<file path="src/rtl/morse_timing_calibrator.sv">
// Learns the Morse dit length from the shortest of SAMPLE_MARKS keyed marks and derives dah/word/tolerance timing.
// Optional macro MORSE_CAL_MANUAL_EN adds a manual dit override (use_manual, manual_dit).
`ifndef PULSE_CNT_W
`define PULSE_CNT_W 12
`endif

module morse_timing_calibrator #(
   parameter int SAMPLE_MARKS = 8,
   parameter int MIN_PULSE    = 2,
   parameter int DEFAULT_DIT  = 10
) (
   input  logic                    clk,
   input  logic                    rst,
   input  logic                    ce,
   input  logic                    signal,
   input  logic                    recal,
`ifdef MORSE_CAL_MANUAL_EN
   input  logic                    use_manual,
   input  logic [`PULSE_CNT_W-1:0] manual_dit,
`endif
   output logic [`PULSE_CNT_W-1:0] dit_time,
   output logic [`PULSE_CNT_W-1:0] dah_time,
   output logic [`PULSE_CNT_W-1:0] word_time,
   output logic [`PULSE_CNT_W-1:0] tol_time,
   output logic                    locked,
   output logic                    cal_error
);
   localparam int W = `PULSE_CNT_W;
   localparam logic [W-1:0] DEF_DIT  = W'(DEFAULT_DIT);
   localparam logic [W-1:0] DEF_DAH  = W'(3 * DEFAULT_DIT);
   localparam logic [W-1:0] DEF_WORD = W'(7 * DEFAULT_DIT);
   localparam logic [W-1:0] DEF_TOL  = W'(DEFAULT_DIT / 2);

   typedef enum logic [1:0] {IDLE, WAIT_LOW, MEASURE, LOCKED} state_t;

   state_t       state;
   logic         sig_q;
   logic [W-1:0] mark_cnt;
   logic [W-1:0] min_mark;
   logic [7:0]   acc_cnt;
   logic [7:0]   low_cnt;

   logic         rise, fall, mark_sat, accept, last_mark, ovf;
   logic [W-1:0] new_min, cal_src;
   logic [W+2:0] ext, prod3, prod7;

   always_comb begin
      rise      = signal & ~sig_q;
      fall      = ~signal & sig_q;
      mark_sat  = (mark_cnt == '1);
      accept    = fall && (mark_cnt >= W'(MIN_PULSE));
      last_mark = accept && (acc_cnt == 8'(SAMPLE_MARKS - 1));
      new_min   = (mark_cnt < min_mark) ? mark_cnt : min_mark;
      cal_src   = new_min;
`ifdef MORSE_CAL_MANUAL_EN
      if (use_manual)
         cal_src = manual_dit;
`endif
      ext   = {3'b000, cal_src};
      prod3 = ext + (ext << 1);
      prod7 = (ext << 3) - ext;
      ovf   = (|prod7[W+2:W]) | (|prod3[W+2:W]);
   end

   always_ff @(posedge clk) begin
      if (rst) begin
         state     <= WAIT_LOW;
         sig_q     <= 1'b0;
         mark_cnt  <= '0;
         min_mark  <= '1;
         acc_cnt   <= '0;
         low_cnt   <= '0;
         dit_time  <= DEF_DIT;
         dah_time  <= DEF_DAH;
         word_time <= DEF_WORD;
         tol_time  <= DEF_TOL;
         locked    <= 1'b0;
         cal_error <= 1'b0;
      end else begin
         cal_error <= 1'b0;
`ifdef MORSE_CAL_MANUAL_EN
         if (use_manual) begin
            state    <= WAIT_LOW;
            locked   <= 1'b1;
            acc_cnt  <= '0;
            mark_cnt <= '0;
            low_cnt  <= '0;
            if (ovf) begin
               cal_error <= 1'b1;
            end else begin
               dit_time  <= cal_src;
               dah_time  <= prod3[W-1:0];
               word_time <= prod7[W-1:0];
               tol_time  <= {1'b0, cal_src[W-1:1]};
            end
         end else
`endif
         if (recal) begin
            state    <= WAIT_LOW;
            locked   <= 1'b0;
            acc_cnt  <= '0;
            mark_cnt <= '0;
            low_cnt  <= '0;
         end else if (ce) begin
            sig_q <= signal;
            case (state)
               WAIT_LOW: begin
                  locked <= 1'b0;
                  if (!signal) begin
                     state    <= MEASURE;
                     min_mark <= '1;
                     acc_cnt  <= '0;
                     mark_cnt <= '0;
                  end
               end
               MEASURE: begin
                  locked <= 1'b0;
                  if (mark_sat) begin
                     // A stuck key cannot be a dit; give up and wait for the line to drop.
                     cal_error <= 1'b1;
                     state     <= WAIT_LOW;
                     acc_cnt   <= '0;
                     mark_cnt  <= '0;
                  end else if (rise) begin
                     mark_cnt <= W'(1);
                  end else if (signal) begin
                     mark_cnt <= mark_cnt + W'(1);
                  end else if (accept) begin
                     if (!last_mark) begin
                        acc_cnt  <= acc_cnt + 8'd1;
                        min_mark <= new_min;
                     end else if (ovf) begin
                        cal_error <= 1'b1;
                        state     <= WAIT_LOW;
                        acc_cnt   <= '0;
                     end else begin
                        dit_time  <= cal_src;
                        dah_time  <= prod3[W-1:0];
                        word_time <= prod7[W-1:0];
                        tol_time  <= {1'b0, cal_src[W-1:1]};
                        locked    <= 1'b1;
                        state     <= LOCKED;
                        acc_cnt   <= '0;
                        low_cnt   <= '0;
                     end
                  end
               end
               LOCKED: begin
                  if (signal) begin
                     low_cnt <= '0;
                  end else if (low_cnt == 8'd254) begin
                     state   <= IDLE;
                     low_cnt <= '0;
                  end else begin
                     low_cnt <= low_cnt + 8'd1;
                  end
               end
               IDLE: begin
                  if (signal) begin
                     state   <= LOCKED;
                     low_cnt <= '0;
                  end
               end
               default: state <= WAIT_LOW;
            endcase
         end
      end
   end
endmodule

</file>
<file path="config.mk">
export PLATFORM = ihp-sg13g2
export DESIGN_NAME = morse_timing_calibrator
export DESIGN_NICKNAME = d
export VERILOG_FILES = /design/src/rtl/morse_timing_calibrator.sv
export SDC_FILE = /design/constraint.sdc
export NUM_CORES = 1
export LEC_CHECK = 0
export BUFFER_PORTS_ARGS = -buffer_cell sg13g2_buf_2
export CAP_MARGIN = 20
export CORE_AREA = 17 17 152 155
export DETAILED_ROUTE_END_ITERATION = 7
export DIE_AREA = 0 0 169 172
export PLACE_DENSITY = 0.9
export SYNTH_ARGS = -nofsm -noshare
export SYNTH_HDL_FRONTEND = slang
export SYNTH_SLANG_ARGS = --single-unit
export TNS_END_PERCENT = 5
</file>
<file path="constraint.sdc">
create_clock -name clk -period 2.8 [get_ports clk]
set_clock_uncertainty 0.05 [all_clocks]
set_input_delay 0.28 -clock clk [delete_from_list [all_inputs] [get_ports clk]]
set_output_delay 0.28 -clock clk [all_outputs]
set_load 0.005 [all_outputs]
</file>
# [Word-level counts from Yosys, hierarchy flattened]
# Index checks and enable logic that the tools add are counted.
[classes] add_sub_neg=5 n_lt_le_gt_ge=2 eq_ne=22 muxes=54 bitwise=11 n_reduce_logical=17
[ops] op="12-bit two-way mux" n=11
[ops] op="8-bit two-way mux" n=15
[ops] op="12-bit case mux with 2 select lines" n=2
[ops] op="9-bit AND reduction" n=4
[ops] op="8-bit case mux with 3 select lines" n=1
[ops] op="2-bit != test (second input constant)" n=11
[ops] op="2-bit two-way mux" n=10
[ops] op="8-bit by 1-bit adder with 8-bit output (second input constant)" n=2
[ops] op="8-bit case mux with 2 select lines" n=1
[ops] op="15-bit by 12-bit subtractor with 15-bit output" n=1
[ops] op="12-bit by 13-bit adder with 14-bit output" n=1
[ops] op="12-bit by 1-bit adder with 12-bit output (second input constant)" n=1
[ops] op="12-bit equality test (second input constant)" n=1
[ops] op="12-bit by 2-bit greater-or-equal comparator with 1-bit output (second input constant)" n=1
[ops] op="12-bit less-than comparator" n=1
[ops] op="1-bit two-way mux" n=12
[ops] op="3-bit != test (second input constant)" n=4
[ops] op="8-bit by 3-bit equality test with 1-bit output (second input constant)" n=1
[ops] op="8-bit equality test (second input constant)" n=1
[ops] op="1-bit inverter" n=8
[ops] op="2-bit case mux with 4 select lines" n=1
[ops] op="6-bit AND reduction" n=1
[ops] op="3-bit OR reduction" n=2
[ops] op="2-bit equality test (second input constant)" n=2
[ops] op="other kinds (13)" n=16
[totals] register_bits=92 wordCells=123

# [Longest topological paths before layout]
# Gate-level depths: netlist of run 1.
[depth] ltp_word=12 depth_mapped=17 mapped_depth_nobuf=10

# [Worst setup path after synthesis of run 1]
# No wires, ideal clock.
[synth_timing] path_kind="flip-flop to flip-flop" from="register min_mark[8]" to="register dit_time[3]" t_arrival_ns=2.068 required_time_ns=2.631 setup_slack_ns=0.562 stages_incl_launch_ff=17 n_path_buf=6 cell_sequence="dfrbpq_1 -> buf_8 -> xnor2_1 -> nand4_1 -> a21o_1 -> buf_4 -> and2_1 -> buf_4 -> a21oi_1 -> buf_4 -> mux2_1 -> nor4_2 -> o21ai_1 -> buf_4 -> buf_16 -> mux2_1 -> or2_1"
[synth_between] elab_chain_len=7 elab_cells_between_ends=9
[synth_lines] element="start: declaration" line="39" source="logic [W-1:0] min_mark;"
[synth_lines] element="start signal: assignment" line="131" source="min_mark <= new_min;"
[synth_lines] element="12-bit less-than comparator" line="53" source="new_min = (mark_cnt < min_mark) ? mark_cnt : min_mark;"
[synth_lines] element="12-bit two-way mux *" line="53"
[synth_lines] element="15-bit by 12-bit subtractor with 15-bit output or 12-bit by 13-bit adder with 14-bit output (tied branches)" line="61, 60"
[synth_lines] element="3-bit OR reduction" line="62" source="ovf = (|prod7[W+2:W]) | (|prod3[W+2:W]);"
[synth_lines] element="1-bit OR" line="62"
[synth_lines] element="1-bit inverter (no line)"
[synth_lines] element="9-bit AND reduction (no line)"
[synth_lines] element="end signal: assignment" line="137" source="dit_time <= cal_src;"
[synth_lines] element="end: declaration" line="21" source="output logic [`PULSE_CNT_W-1:0] dit_time,"
# Every way passes the cells marked *; elsewhere a longest branch is shown, timed or not.
# A chain may end at the register's enable or synchronous reset.

# [Worst setup path in the final report of run 1]
[layout_timing] from="register min_mark[8]" to="register word_time[5]"
[layout_between] elab_chain_len=7 elab_cells_between_ends=9
[layout_lines] element="12-bit less-than comparator" line="53"
[layout_lines] element="12-bit two-way mux *" line="53"
[layout_lines] element="15-bit by 12-bit subtractor with 15-bit output or 12-bit by 13-bit adder with 14-bit output (tied branches)" line="61, 60"
[layout_lines] element="3-bit OR reduction" line="62"
[layout_lines] element="1-bit OR" line="62"
[layout_lines] element="1-bit inverter (no line)"
[layout_lines] element="9-bit AND reduction (no line)"
[layout_lines] element="end signal: assignment" line="139" source="word_time <= prod7[W-1:0];"
[layout_lines] element="end: declaration" line="23" source="output logic [`PULSE_CNT_W-1:0] word_time,"
# Marks and branches as above.

==> tab_implementation.tex, run 1 <==
\begin{tabular}{lr}
\hline
Metric & Value \\
\hline
\multicolumn{2}{l}{\textbf{Synthesis}} \\
\quad Seq/Total Area, Yosys & 36.0\% \\
\quad Number of distinct library cells after synthesis & 34 \\
\quad Synthesized area per cell & 13.6 um2 \\
\quad Number of storage elements in the synthesis netlist & 78 \\
\quad Warnings, synthesis & 1 \\
\quad Synthesized netlist cell count & 778 \\
\quad Netlist area before placement & 0.0106 mm2 \\
\multicolumn{2}{l}{\textbf{STA}} \\
\quad Hold Fails Final Rpt & 0 \\
\quad Max-fanout violation count & 1 \\
\quad Slew Viols, Final & 0 \\
\quad Fin crit period & 2.61 ns \\
\quad Worst slew margin relative to its limit & 86.3\% \\
\quad Total negative slack for setup checks & 0 ns \\
\quad Transition time of the tightest slew-check pin & 0.344 ns \\
\quad Ratio of final minimum period to clock period & 93.0\% \\
\quad Top achievable clock speed & 0.384 GHz \\
\quad Unrepaired setup endpoints after global routing & no \\
\quad Final setup viols & 0 \\
\multicolumn{2}{l}{\textbf{Cells and area}} \\
\quad Leading cell types in the layout, fill and taps excluded & sg13g2\_dfrbpq\_1, sg13g2\_tiehi, sg13g2\_nor2\_1 \\
\quad Layout Nets & 908 \\
\quad Growth of design area from synthesis to finish & 9.93\% \\
\quad Layout cell share with drive strength beyond 1 & 8.19\% \\
\quad Antenna Cells & 0 \\
\multicolumn{2}{l}{\textbf{Drt}} \\
\quad Total via count in the routed design & 5583 \\
\quad DR iter-0 viols & 468 \\
\quad Vias per cell & 6.18 \\
\quad Routed length on Metal2 & 10.4 mm \\
\quad Detailed-route wire length & 19.9 mm \\
\quad Routed length per placed instance & 22.0 um \\
\quad Post-detailed-route count of antenna-violating nets & 0 \\
\quad Routed wire length on Metal4 & 1.33 mm \\
\quad First-pass iteration count of the detailed router & 5 \\
\quad Sum of Metal3 wire segment lengths after detailed routing & 8.19 mm \\
\quad Post-route DRC violation count & 0 \\
\multicolumn{2}{l}{\textbf{Run status}} \\
\quad Status & complete, but fails checks \\
\quad Violated checks & max-fanout violations \\
\multicolumn{2}{l}{\textbf{Floorplan}} \\
\quad Cell Rows & 36 \\
\quad Width of the die & 169 um \\
\quad Tap cell instance count & 0 \\
\quad Core footprint & 0.0183 mm2 \\
\quad Starting utilization of the core area & 58.1\% \\
\quad Die Outline Area & 0.0291 mm2 \\
\quad Height of the chip & 172 um \\
\quad Boundary pin count & 55 \\
\multicolumn{2}{l}{\textbf{CTS}} \\
\quad Later-pin clock latency in the skew report & 0.33 ns \\
\quad H-tree levels & 4 \\
\quad Clock tree from TritonCTS & done \\
\quad Number of buffers added to fix hold violations after cts & 0 \\
\quad Clock buffer count from CTS & 17 \\
\quad Number of gates resized after CTS & 0 \\
\quad Clock transition at the register clock pins on the worst setup and hold paths after CTS & 0.03 ns \\
\quad Sinks on the clock net & 78 \\
\quad CTS Root Cell & sg13g2\_buf\_4 \\
\quad Clock Path Buffers & 2 \\
\quad Number of buffers inserted by post-CTS setup repair & 0 \\
\multicolumn{2}{l}{\textbf{Global route}} \\
\quad Largest net degree at the start of global routing & 17 \\
\quad GRT Residual Overflow & 0 \\
\quad Wire length of the first global-routing pass & 32.8 mm \\
\quad Vias in the first global route & 5312 \\
\quad Initial antenna violation count & 0 \\
\quad Global Route Usage Sum & 9.52\% \\
\multicolumn{2}{l}{\textbf{Setup path}} \\
\quad Required time worst endpoint & 2.96 ns \\
\quad WP data arrival & 2.76 ns \\
\quad Setup crit start kind & flip-flop \\
\quad Critical path capture point type & flip-flop \\
\quad Highest net fanout along the worst path & 7 \\
\quad Crit Path Category & flip-flop to flip-flop \\
\multicolumn{2}{l}{\textbf{Job}} \\
\quad Number of max-cap violations & 0 \\
\multicolumn{2}{l}{\textbf{Place}} \\
\quad Final HPWL from detailed placement & 15.6 mm \\
\quad Routability cong. & 0.547 \\
\quad PortBufs & 53 \\
\multicolumn{2}{l}{\textbf{Power}} \\
\quad Leak pwr & 468 nW \\
\quad Total power & 2.25 mW \\
\quad Power per cell area & 193 mW/mm2 \\
\quad Maximum ir drop on the vdd rail & 2860 uV \\
\multicolumn{2}{l}{\textbf{Hold path}} \\
\quad Class of the worst hold path & primary input to flip-flop \\
\hline
\end{tabular}
[layer usage]
metal | share of wire, % | GRT usage [%]
Metal2 | 52 | 25.9
Metal3 | 41 | 13.7
Metal4 | 6.7 | 0.0963
Metal5 | 0.040 | 0
[power breakdown]
part / total [mW] / switching, mW / internal (mW)
logic: 0.0636 / 0.0457 / 0.0178
clock network: 0.720 / 0.288 / 0.432
registers: 1.47 / 0.00234 / 1.47
[logic make-up after synthesis]
| logic type | count (synthesis) | share of synthesized area (%) |
|---|---|---|
| buffers and inverters | 115 | 9.41 |
| flip-flops | 78 | 36.0 |
| AO/OA/AOI/OAI | 179 | 16.5 |
| other | 2 | 0.137 |
| AND/OR/NAND/NOR | 338 | 28.0 |
| XOR/XNOR | 37 | 5.06 |
| multiplexers | 29 | 4.95 |
[cell type report]
type / instances / area (um2)
Clock inverter: 2 / 10.9
Tie cell: 79 / 573
Clock buffer: 17 / 392
Multi-Input combinational cell: 583 / 5780
Inverter: 28 / 152
Timing Repair Buffer: 116 / 940
Fill cell: 959 / 6620
Sequential cell: 78 / 3820
[worst max-delay path: stages (launching register included)]
cell and delay, ns:
sg13g2_dfrbpq_1 0.27, sg13g2_xnor2_1 0.14, sg13g2_nand4_1 0.21, sg13g2_a21o_1 0.21, sg13g2_and2_1 0.14, sg13g2_a21oi_1 0.18, sg13g2_buf_1 0.22, sg13g2_buf_1 0.18
sg13g2_buf_1 0.19, sg13g2_mux2_1 0.27, sg13g2_a21oi_1 0.12, sg13g2_a22oi_1 0.09, sg13g2_xor2_1 0.12, sg13g2_a21oi_1 0.08
[worst paths after layout]
path                start      endpoint  slack (ns)  depth (start not counted)
max           min_mark[8]  word_time[5]        0.19                         13
min reg2reg  dah_time[11]  dah_time[11]        0.23                          1
min                   rst   dit_time[7]        0.06                          2
max reg2reg   min_mark[8]  word_time[5]        0.19                         13
[Yosys cell counts, drive strengths merged]
cell / number / area, um2
and3: 8 / 102
and2: 22 / 200
or3: 1 / 12.7
nand4: 10 / 109
nor4: 8 / 109
nand2b: 47 / 426
o21ai: 74 / 671
a21o: 14 / 178
xnor2: 20 / 290
and4: 4 / 58.1
nor2b: 18 / 163
inv: 28 / 152
a21oi: 74 / 671
buf: 87 / 847
a22oi: 4 / 43.4
tielo: 1 / 7.26
nor2: 75 / 544
nand3: 16 / 145
a221oi: 13 / 189
nand2: 68 / 497
nand3b: 12 / 152
xor2: 17 / 247
or4: 1 / 14.5
mux2: 29 / 526
tiehi: 1 / 7.26
or2: 18 / 163
nor3: 30 / 272
dfrbpq: 78 / 3820
[state kept, by name (all words and copies together), names as in the netlist]
name and cells:
mark_cnt 12, min_mark 12, dah_time 11, dit_time 11
word_time 10, acc_cnt 8, low_cnt 8, state 2
cal_error 1, locked 1, sig_q 1, tol_time 1
[through the flow]
stage	hold WS [ns]	util (%)	cells	setup WS, ns	area, um2
after global routing	0.0427	63.8	903	0.0190	11700
after detailed placement	0.218	61.6	884	0.302	11300
after floorplan	0.213	-	855	0.562	11200
final	0.0643	63.8	903	0.195	11700
after global placement	0.215	61.6	884	0.352	11300
after CTS	0.0483	63.8	903	0.256	11700
No activity file was read; power rests on OpenSTA's default activity.
==> run 2, diff against run 1 <==
--- a/config.mk
+++ b/config.mk
@@ -5,12 +5,13 @@
 export SDC_FILE = /design/constraint.sdc
 export NUM_CORES = 1
 export LEC_CHECK = 0
+export ABC_AREA = 1
 export BUFFER_PORTS_ARGS = -buffer_cell sg13g2_buf_2
 export CAP_MARGIN = 20
-export CORE_AREA = 17 17 152 155
+export CORE_AREA = 17 17 142 145
 export DETAILED_ROUTE_END_ITERATION = 7
-export DIE_AREA = 0 0 169 172
-export PLACE_DENSITY = 0.9
+export DIE_AREA = 0 0 159 162
+export PLACE_DENSITY = 0.91
 export SYNTH_ARGS = -nofsm -noshare
 export SYNTH_HDL_FRONTEND = slang
 export SYNTH_SLANG_ARGS = --single-unit
==> tab_implementation.tex, run 2 <==
\begin{tabular}{lr}
\hline
Metric & Value \\
\hline
\multicolumn{2}{l}{\textbf{Synthesis}} \\
\quad Number of storage elements in the synthesis netlist & 78 \\
\quad Synthesized netlist cell count & 707 \\
\quad Synthesized area per cell & 12.9 um2 \\
\quad Flip-flop cell with the highest count after synthesis & sg13g2\_dfrbpq\_1 \\
\quad Netlist area before placement & 0.00914 mm2 \\
\quad Most frequently used cell type in the post-synthesis netlist & sg13g2\_nand2\_1 \\
\quad Most area-hungry cell type in the Yosys netlist & sg13g2\_dfrbpq\_1 \\
\quad Warnings, synthesis & 1 \\
\quad Share of Yosys cell area claimed by the top area cell type & 41.8\% \\
\quad Number of distinct library cells after synthesis & 34 \\
\quad Top cell types by occurrence after synthesis & sg13g2\_nand2\_1, sg13g2\_nor2\_1, sg13g2\_inv\_1, sg13g2\_dfrbpq\_1, sg13g2\_a21oi\_1 \\
\quad Top area cells in the synthesized netlist & sg13g2\_dfrbpq\_1, sg13g2\_nand2\_1, sg13g2\_nor2\_1 \\
\quad Seq/Total Area, Yosys & 41.8\% \\
\multicolumn{2}{l}{\textbf{Cells and area}} \\
\quad Post-route design area & 0.0111 mm2 \\
\quad Antenna Cells & 0 \\
\quad Growth of design area from synthesis to finish & 21.7\% \\
\quad Util after Layout & 71.7\% \\
\quad Layout Nets & 894 \\
\quad Registers with the most flip-flops & mark\_cnt (12), min\_mark (12) \\
\quad Layout cell share with drive strength beyond 1 & 20.8\% \\
\quad Leading cell type in the layout, fill and taps excluded & sg13g2\_nand2\_1 \\
\quad Leading cell types in the layout, fill and taps excluded & sg13g2\_nand2\_1, sg13g2\_nor2\_1, sg13g2\_tiehi \\
\quad Non-filler cells, final & 889 \\
\multicolumn{2}{l}{\textbf{Setup path}} \\
\quad CP peak stage delay & 0.22 ns \\
\quad Setup crit start kind & flip-flop \\
\quad Required time worst endpoint & 2.97 ns \\
\quad Worst setup startpoint & mark\_cnt[2] \\
\quad Reg-to-reg critical path startpoint & mark\_cnt[2] \\
\quad Highest net fanout along the worst path & 5 \\
\quad Critical path capture point type & flip-flop \\
\quad WP data arrival & 2.92 ns \\
\quad Critical path buffer and inverter count & 9 \\
\quad Crit Path Category & flip-flop to flip-flop \\
\quad Cell family with most CP delay & simple AND/OR/NAND/NOR gates \\
\quad Critical path's slowest cell & sg13g2\_dfrbpq\_2 \\
\quad CP dominant cell by count & sg13g2\_nand2\_2 \\
\multicolumn{2}{l}{\textbf{STA}} \\
\quad Slew Viols, Final & 0 \\
\quad Final setup viols & 0 \\
\quad Worst hold margin & 0.0749 ns \\
\quad Max-fanout violation count & 1 \\
\quad Top achievable clock speed & 0.363 GHz \\
\quad Transition time of the tightest slew-check pin & 0.245 ns \\
\quad Unrepaired setup endpoints after global routing & yes \\
\quad Fin crit period & 2.75 ns \\
\quad Worst slew margin relative to its limit & 90.2\% \\
\quad Total negative slack for setup checks & 0 ns \\
\quad Ratio of final minimum period to clock period & 98.4\% \\
\quad Hold Fails Final Rpt & 0 \\
\quad Min setup slack post-route & 0.0455 ns \\
\multicolumn{2}{l}{\textbf{Power}} \\
\quad Leak pwr & 342 nW \\
\quad Total power & 2.38 mW \\
\quad Combinational power share & 6.6\% \\
\quad Internal portion of total power & 1.97 mW \\
\quad Net switching power & 409 uW \\
\quad Net switching share of the total power & 17.2\% \\
\quad Power per cell area & 214 mW/mm2 \\
\quad Maximum ir drop on the vdd rail & 3640 uV \\
\quad Clock power frac & 30.9\% \\
\quad Reg power frac & 62.4\% \\
\multicolumn{2}{l}{\textbf{CTS}} \\
\quad CTS Root Cell & sg13g2\_buf\_4 \\
\quad Clock buffer count from CTS & 17 \\
\quad Later-pin clock latency in the skew report & 0.34 ns \\
\quad Sinks on the clock net & 78 \\
\quad Clock Path Buffers & 2 \\
\quad H-tree levels & 4 \\
\quad Clock tree from TritonCTS & done \\
\quad Clock transition at the register clock pins on the worst setup and hold paths after CTS & 0.03 ns \\
\multicolumn{2}{l}{\textbf{Drt}} \\
\quad Vias per cell & 5.70 \\
\quad First-pass iteration count of the detailed router & 5 \\
\quad DR iter-0 viols & 402 \\
\quad Post-detailed-route count of antenna-violating nets & 0 \\
\quad Routed length per placed instance & 20.9 um \\
\quad Total via count in the routed design & 5069 \\
\quad Detailed-route wire length & 18.6 mm \\
\quad Post-route DRC violation count & 0 \\
\multicolumn{2}{l}{\textbf{Place}} \\
\quad Instance count after placement with tap cells included & 836 \\
\quad Final HPWL from detailed placement & 13.0 mm \\
\quad Routability cong. & 0.526 \\
\quad PortBufs & 53 \\
\quad Placed standard-cell area & 0.0101 mm2 \\
\quad Pre-CTS setup slack & -0.0283 ns \\
\multicolumn{2}{l}{\textbf{Floorplan}} \\
\quad Starting utilization of the core area & 58.9\% \\
\quad Boundary pin count & 55 \\
\quad Cell Rows & 33 \\
\quad Width of the die & 159 um \\
\quad Height of the chip & 162 um \\
\quad Die Outline Area & 0.0258 mm2 \\
\quad Core footprint & 0.0155 mm2 \\
\quad Tap cell instance count & 0 \\
\multicolumn{2}{l}{\textbf{Job}} \\
\quad Number of max-cap violations & 0 \\
\multicolumn{2}{l}{\textbf{Global route}} \\
\quad Global Route Usage Sum & 9.02\% \\
\quad Initial antenna violation count & 0 \\
\quad Wire length of the first global-routing pass & 27.5 mm \\
\quad GRT Residual Overflow & 0 \\
\quad Vias in the first global route & 4556 \\
\quad Largest net degree at the start of global routing & 17 \\
\multicolumn{2}{l}{\textbf{Run status}} \\
\quad Violated checks & max-fanout violations \\
\quad Status & complete, but fails checks \\
\multicolumn{2}{l}{\textbf{Hold path}} \\
\quad Class of the worst hold path & primary input to flip-flop \\
\quad Hold wc startpoint & rst \\
\hline
\end{tabular}
-- run 2: changes by cell type in the layout (fill, tap and decap cells not counted), moves of 16 or more --
cell	before	now
sg13g2_o21ai_1	74	42
sg13g2_mux2_1	29	0
sg13g2_nand3_1	16	36
sg13g2_nand2b_1	47	8
sg13g2_a21oi_1	74	46
sg13g2_nor2_2	0	17
sg13g2_nor2_1	75	91
sg13g2_or2_1	18	1
sg13g2_nand2_2	1	33
sg13g2_inv_1	30	76
sg13g2_and2_1	22	1
sg13g2_nand2_1	67	110
-- run 2: final cells by class --
type                       count  area (um2)
multi-input combinational    493        4510
clock inverter                 2        10.9
tie                           79         573
sequential                    78        3830
fill                         718        4390
clock buffer                  17         392
timing repair buffer         128        1240
inverter                      92         555
-- run 2: kinds of logic (layout without fill, tap and decap cells) --
logic type             after synthesis  in the layout  share of synthesized area (%)
AO/OA/AOI/OAI                      102            102                           10.5
buffers and inverters              134            239                           10.6
XOR/XNOR                            23             23                           3.65
other                                2             79                          0.159
flip-flops                          78             78                           41.8
AND/OR/NAND/NOR                    368            368                           33.2
-- run 2: worst reg2reg max path, delay by kind of cell (launching register included) --
kind                      cells  stage delay (ns)
and+or+nand+nor              19             1.26
buffers and inverters         9             0.72
AOI/OAI and AO/OA             2             0.26
DFF                           1             0.22
xor gates and xnor gates      1             0.11
-- run 2: metal layers --
metal | GRT usage, % | vias up | wire length, um
Metal1 | - | 2587 | -
Metal2 | 24.6 | 2247 | 10100
Metal3 | 12.9 | 235 | 7240
Metal4 | 0.125 | 0 | 1290
Metal5 | 0 | - | 0
-- run 2: worst paths after layout --
check                        to  slack, ns  depth (start not counted)
setup / recovery  word_time[10]       0.05                         31
hold / removal            sig_q       0.07                          2
setup reg to reg  word_time[10]       0.05                         31
hold reg to reg    dah_time[11]       0.24                          1
-- run 2: repair_timing --
item | 4_1_cts | 5_1_grt
pin swaps | 0 | 12
setup buffers | 0 | 34
hold buffers | 0 | 0
hold endpoints to repair | 0 | 0
resized for setup | 6 | 73
endpoints found under the setup margin | 17 | 75
-- run 2: power by group through the flow --
stage                     clock network [mW]  logic (mW)  registers, mW
after global placement                     0       0.127           1.50
final                                  0.735       0.158           1.48
after global routing                   0.797       0.175           1.48
after CTS                              0.748       0.132           1.48
after detailed placement                   0       0.130           1.50
after floorplan                            0       0.104           1.49
==> run 3, diff against run 2 <==
--- a/config.mk
+++ b/config.mk
@@ -5,13 +5,12 @@
 export SDC_FILE = /design/constraint.sdc
 export NUM_CORES = 1
 export LEC_CHECK = 0
-export ABC_AREA = 1
 export BUFFER_PORTS_ARGS = -buffer_cell sg13g2_buf_2
 export CAP_MARGIN = 20
-export CORE_AREA = 17 17 142 145
+export CORE_AREA = 22 22 157 160
 export DETAILED_ROUTE_END_ITERATION = 7
-export DIE_AREA = 0 0 159 162
-export PLACE_DENSITY = 0.91
+export DIE_AREA = 0 0 179 182
+export PLACE_DENSITY = 0.9
 export SYNTH_ARGS = -nofsm -noshare
 export SYNTH_HDL_FRONTEND = slang
 export SYNTH_SLANG_ARGS = --single-unit
==> constraint.sdc (replaced) <==
create_clock -name clk -period 2.6 [get_ports clk]
set_clock_uncertainty 0.05 [all_clocks]
set_input_delay 0.26 -clock clk [delete_from_list [all_inputs] [get_ports clk]]
set_output_delay 0.26 -clock clk [all_outputs]
set_load 0.005 [all_outputs]
==> tab_implementation.tex, run 3 (synthesized netlist as in run 1, its figures left out) <==
\begin{tabular}{lr}
\hline
Metric & Value \\
\hline
\multicolumn{2}{l}{\textbf{STA}} \\
\quad Fin crit period & 2.46 ns \\
\quad Total negative slack for setup checks & 0 ns \\
\quad Final setup viols & 0 \\
\quad Slew Viols, Final & 0 \\
\quad Hold Fails Final Rpt & 0 \\
\quad Worst slew margin relative to its limit & 84.4\% \\
\quad Max-fanout violation count & 1 \\
\quad Unrepaired setup endpoints after global routing & no \\
\quad Top achievable clock speed & 0.406 GHz \\
\quad Worst hold margin & 0.116 ns \\
\quad Ratio of final minimum period to clock period & 94.7\% \\
\quad Transition time of the tightest slew-check pin & 0.392 ns \\
\multicolumn{2}{l}{\textbf{Power}} \\
\quad Power per cell area & 207 mW/mm2 \\
\quad Total power & 2.43 mW \\
\quad Leak pwr & 468 nW \\
\quad Maximum ir drop on the vdd rail & 3830 uV \\
\multicolumn{2}{l}{\textbf{Run status}} \\
\quad Violated checks & max-fanout violations \\
\quad Status & complete, but fails checks \\
\multicolumn{2}{l}{\textbf{Drt}} \\
\quad Routed length per placed instance & 23.0 um \\
\quad Total via count in the routed design & 5665 \\
\quad Detailed-route wire length & 20.9 mm \\
\quad Routed wire length on Metal4 & 1.50 mm \\
\quad First-pass iteration count of the detailed router & 5 \\
\quad Routed length on Metal2 & 10.9 mm \\
\quad Vias per cell & 6.23 \\
\quad Sum of Metal3 wire segment lengths after detailed routing & 8.45 mm \\
\quad DR iter-0 viols & 487 \\
\quad Post-detailed-route count of antenna-violating nets & 0 \\
\quad Post-route DRC violation count & 0 \\
\multicolumn{2}{l}{\textbf{Floorplan}} \\
\quad Core footprint & 0.0184 mm2 \\
\quad Tap cell instance count & 0 \\
\quad Starting utilization of the core area & 57.9\% \\
\quad Width of the die & 179 um \\
\quad Cell Rows & 36 \\
\quad Boundary pin count & 55 \\
\quad Die Outline Area & 0.0326 mm2 \\
\quad Height of the chip & 182 um \\
\multicolumn{2}{l}{\textbf{Cells and area}} \\
\quad Registers with the most flip-flops & mark\_cnt (12), min\_mark (12) \\
\quad Layout cell share with drive strength beyond 1 & 8.57\% \\
\quad Layout Nets & 915 \\
\quad Antenna Cells & 0 \\
\quad Leading cell types in the layout, fill and taps excluded & sg13g2\_dfrbpq\_1, sg13g2\_tiehi, sg13g2\_nor2\_1 \\
\quad Growth of design area from synthesis to finish & 10.6\% \\
\multicolumn{2}{l}{\textbf{CTS}} \\
\quad Clock buffer count from CTS & 17 \\
\quad CTS Root Cell & sg13g2\_buf\_4 \\
\quad Clock transition at the register clock pins on the worst setup and hold paths after CTS & 0.03 ns \\
\quad Clock tree from TritonCTS & done \\
\quad H-tree levels & 4 \\
\quad Later-pin clock latency in the skew report & 0.34 ns \\
\quad Clock Path Buffers & 2 \\
\quad Sinks on the clock net & 78 \\
\quad Number of buffers inserted by post-CTS setup repair & 0 \\
\multicolumn{2}{l}{\textbf{Setup path}} \\
\quad Crit Path Category & flip-flop to flip-flop \\
\quad Required time worst endpoint & 2.76 ns \\
\quad Setup crit start kind & flip-flop \\
\quad WP data arrival & 2.62 ns \\
\quad Critical path capture point type & flip-flop \\
\quad Highest net fanout along the worst path & 8 \\
\multicolumn{2}{l}{\textbf{Hold path}} \\
\quad Class of the worst hold path & primary input to flip-flop \\
\multicolumn{2}{l}{\textbf{Place}} \\
\quad Routability cong. & 0.527 \\
\quad PortBufs & 53 \\
\quad Final HPWL from detailed placement & 16.5 mm \\
\multicolumn{2}{l}{\textbf{Global route}} \\
\quad GRT Residual Overflow & 0 \\
\quad Wire length of the first global-routing pass & 33.3 mm \\
\quad Largest net degree at the start of global routing & 17 \\
\quad Vias in the first global route & 5301 \\
\quad Initial antenna violation count & 0 \\
\quad Global Route Usage Sum & 8.73\% \\
\multicolumn{2}{l}{\textbf{Job}} \\
\quad Number of max-cap violations & 0 \\
\hline
\end{tabular}
[run 3: final timing paths]
kind	start	end	slack [ns]	depth (start not counted)
worst max-delay path	mark_cnt[8]	word_time[4]	0.14	12
worst max register to register	mark_cnt[8]	word_time[4]	0.14	12
worst min-delay path	recal	state[0]	0.12	3
worst min register to register	dah_time[11]	dah_time[11]	0.23	1
[run 3: layout make-up]
type	count	area, um2
flip-flops and latches	78	3820
clock buffers	17	392
repair buffers	123	1010
fillers	955	6610
multi-input cells	583	5780
clock inverters	2	10.9
tie cells	79	573
inverters	28	152
[run 3: critical path: stages, from the launching register on]
cell and delay, ns:
sg13g2_dfrbpq_1 0.26, sg13g2_xnor2_1 0.12, sg13g2_nand4_1 0.22, sg13g2_a21o_1 0.21, sg13g2_and2_1 0.13, sg13g2_a21oi_1 0.23, sg13g2_buf_1 0.22, sg13g2_buf_1 0.21
sg13g2_mux2_1 0.26, sg13g2_o21ai_1 0.16, sg13g2_xnor2_1 0.12, sg13g2_nand2b_1 0.07, sg13g2_a21oi_1 0.07
[run 3: layer usage]
metal	vias up	share of wire [%]	track usage [%]
Metal3	261	40	12.4
Metal1	2856	-	-
Metal5	-	0.038	0
Metal2	2544	52	23.6
Metal4	4	7.2	0.152
[run 3: power breakdown]
part           switching [mW]  internal, mW  total [mW]
Sequential            0.00240          1.58        1.58
Clock                   0.315         0.466       0.782
Combinational          0.0504        0.0195      0.0700
Total                   0.368          2.07        2.43
[run 3: timing repair]
action	4_1_cts	5_1_grt
setup endpoints to repair	0	1
resized for setup	0	1
hold buffers	0	0
[run 3: through the flow]
step | setup WS (ns) | utilization [%] | instances | cell area (um2)
after global routing | 0.00860 | 64.0 | 910 | 11700
after detailed placement | 0.208 | 61.8 | 891 | 11300
final | 0.137 | 64.0 | 910 | 11700
after floorplan | 0.362 | - | 855 | 11200
after CTS | 0.194 | 64.0 | 910 | 11700
after global placement | 0.287 | 61.8 | 891 | 11300
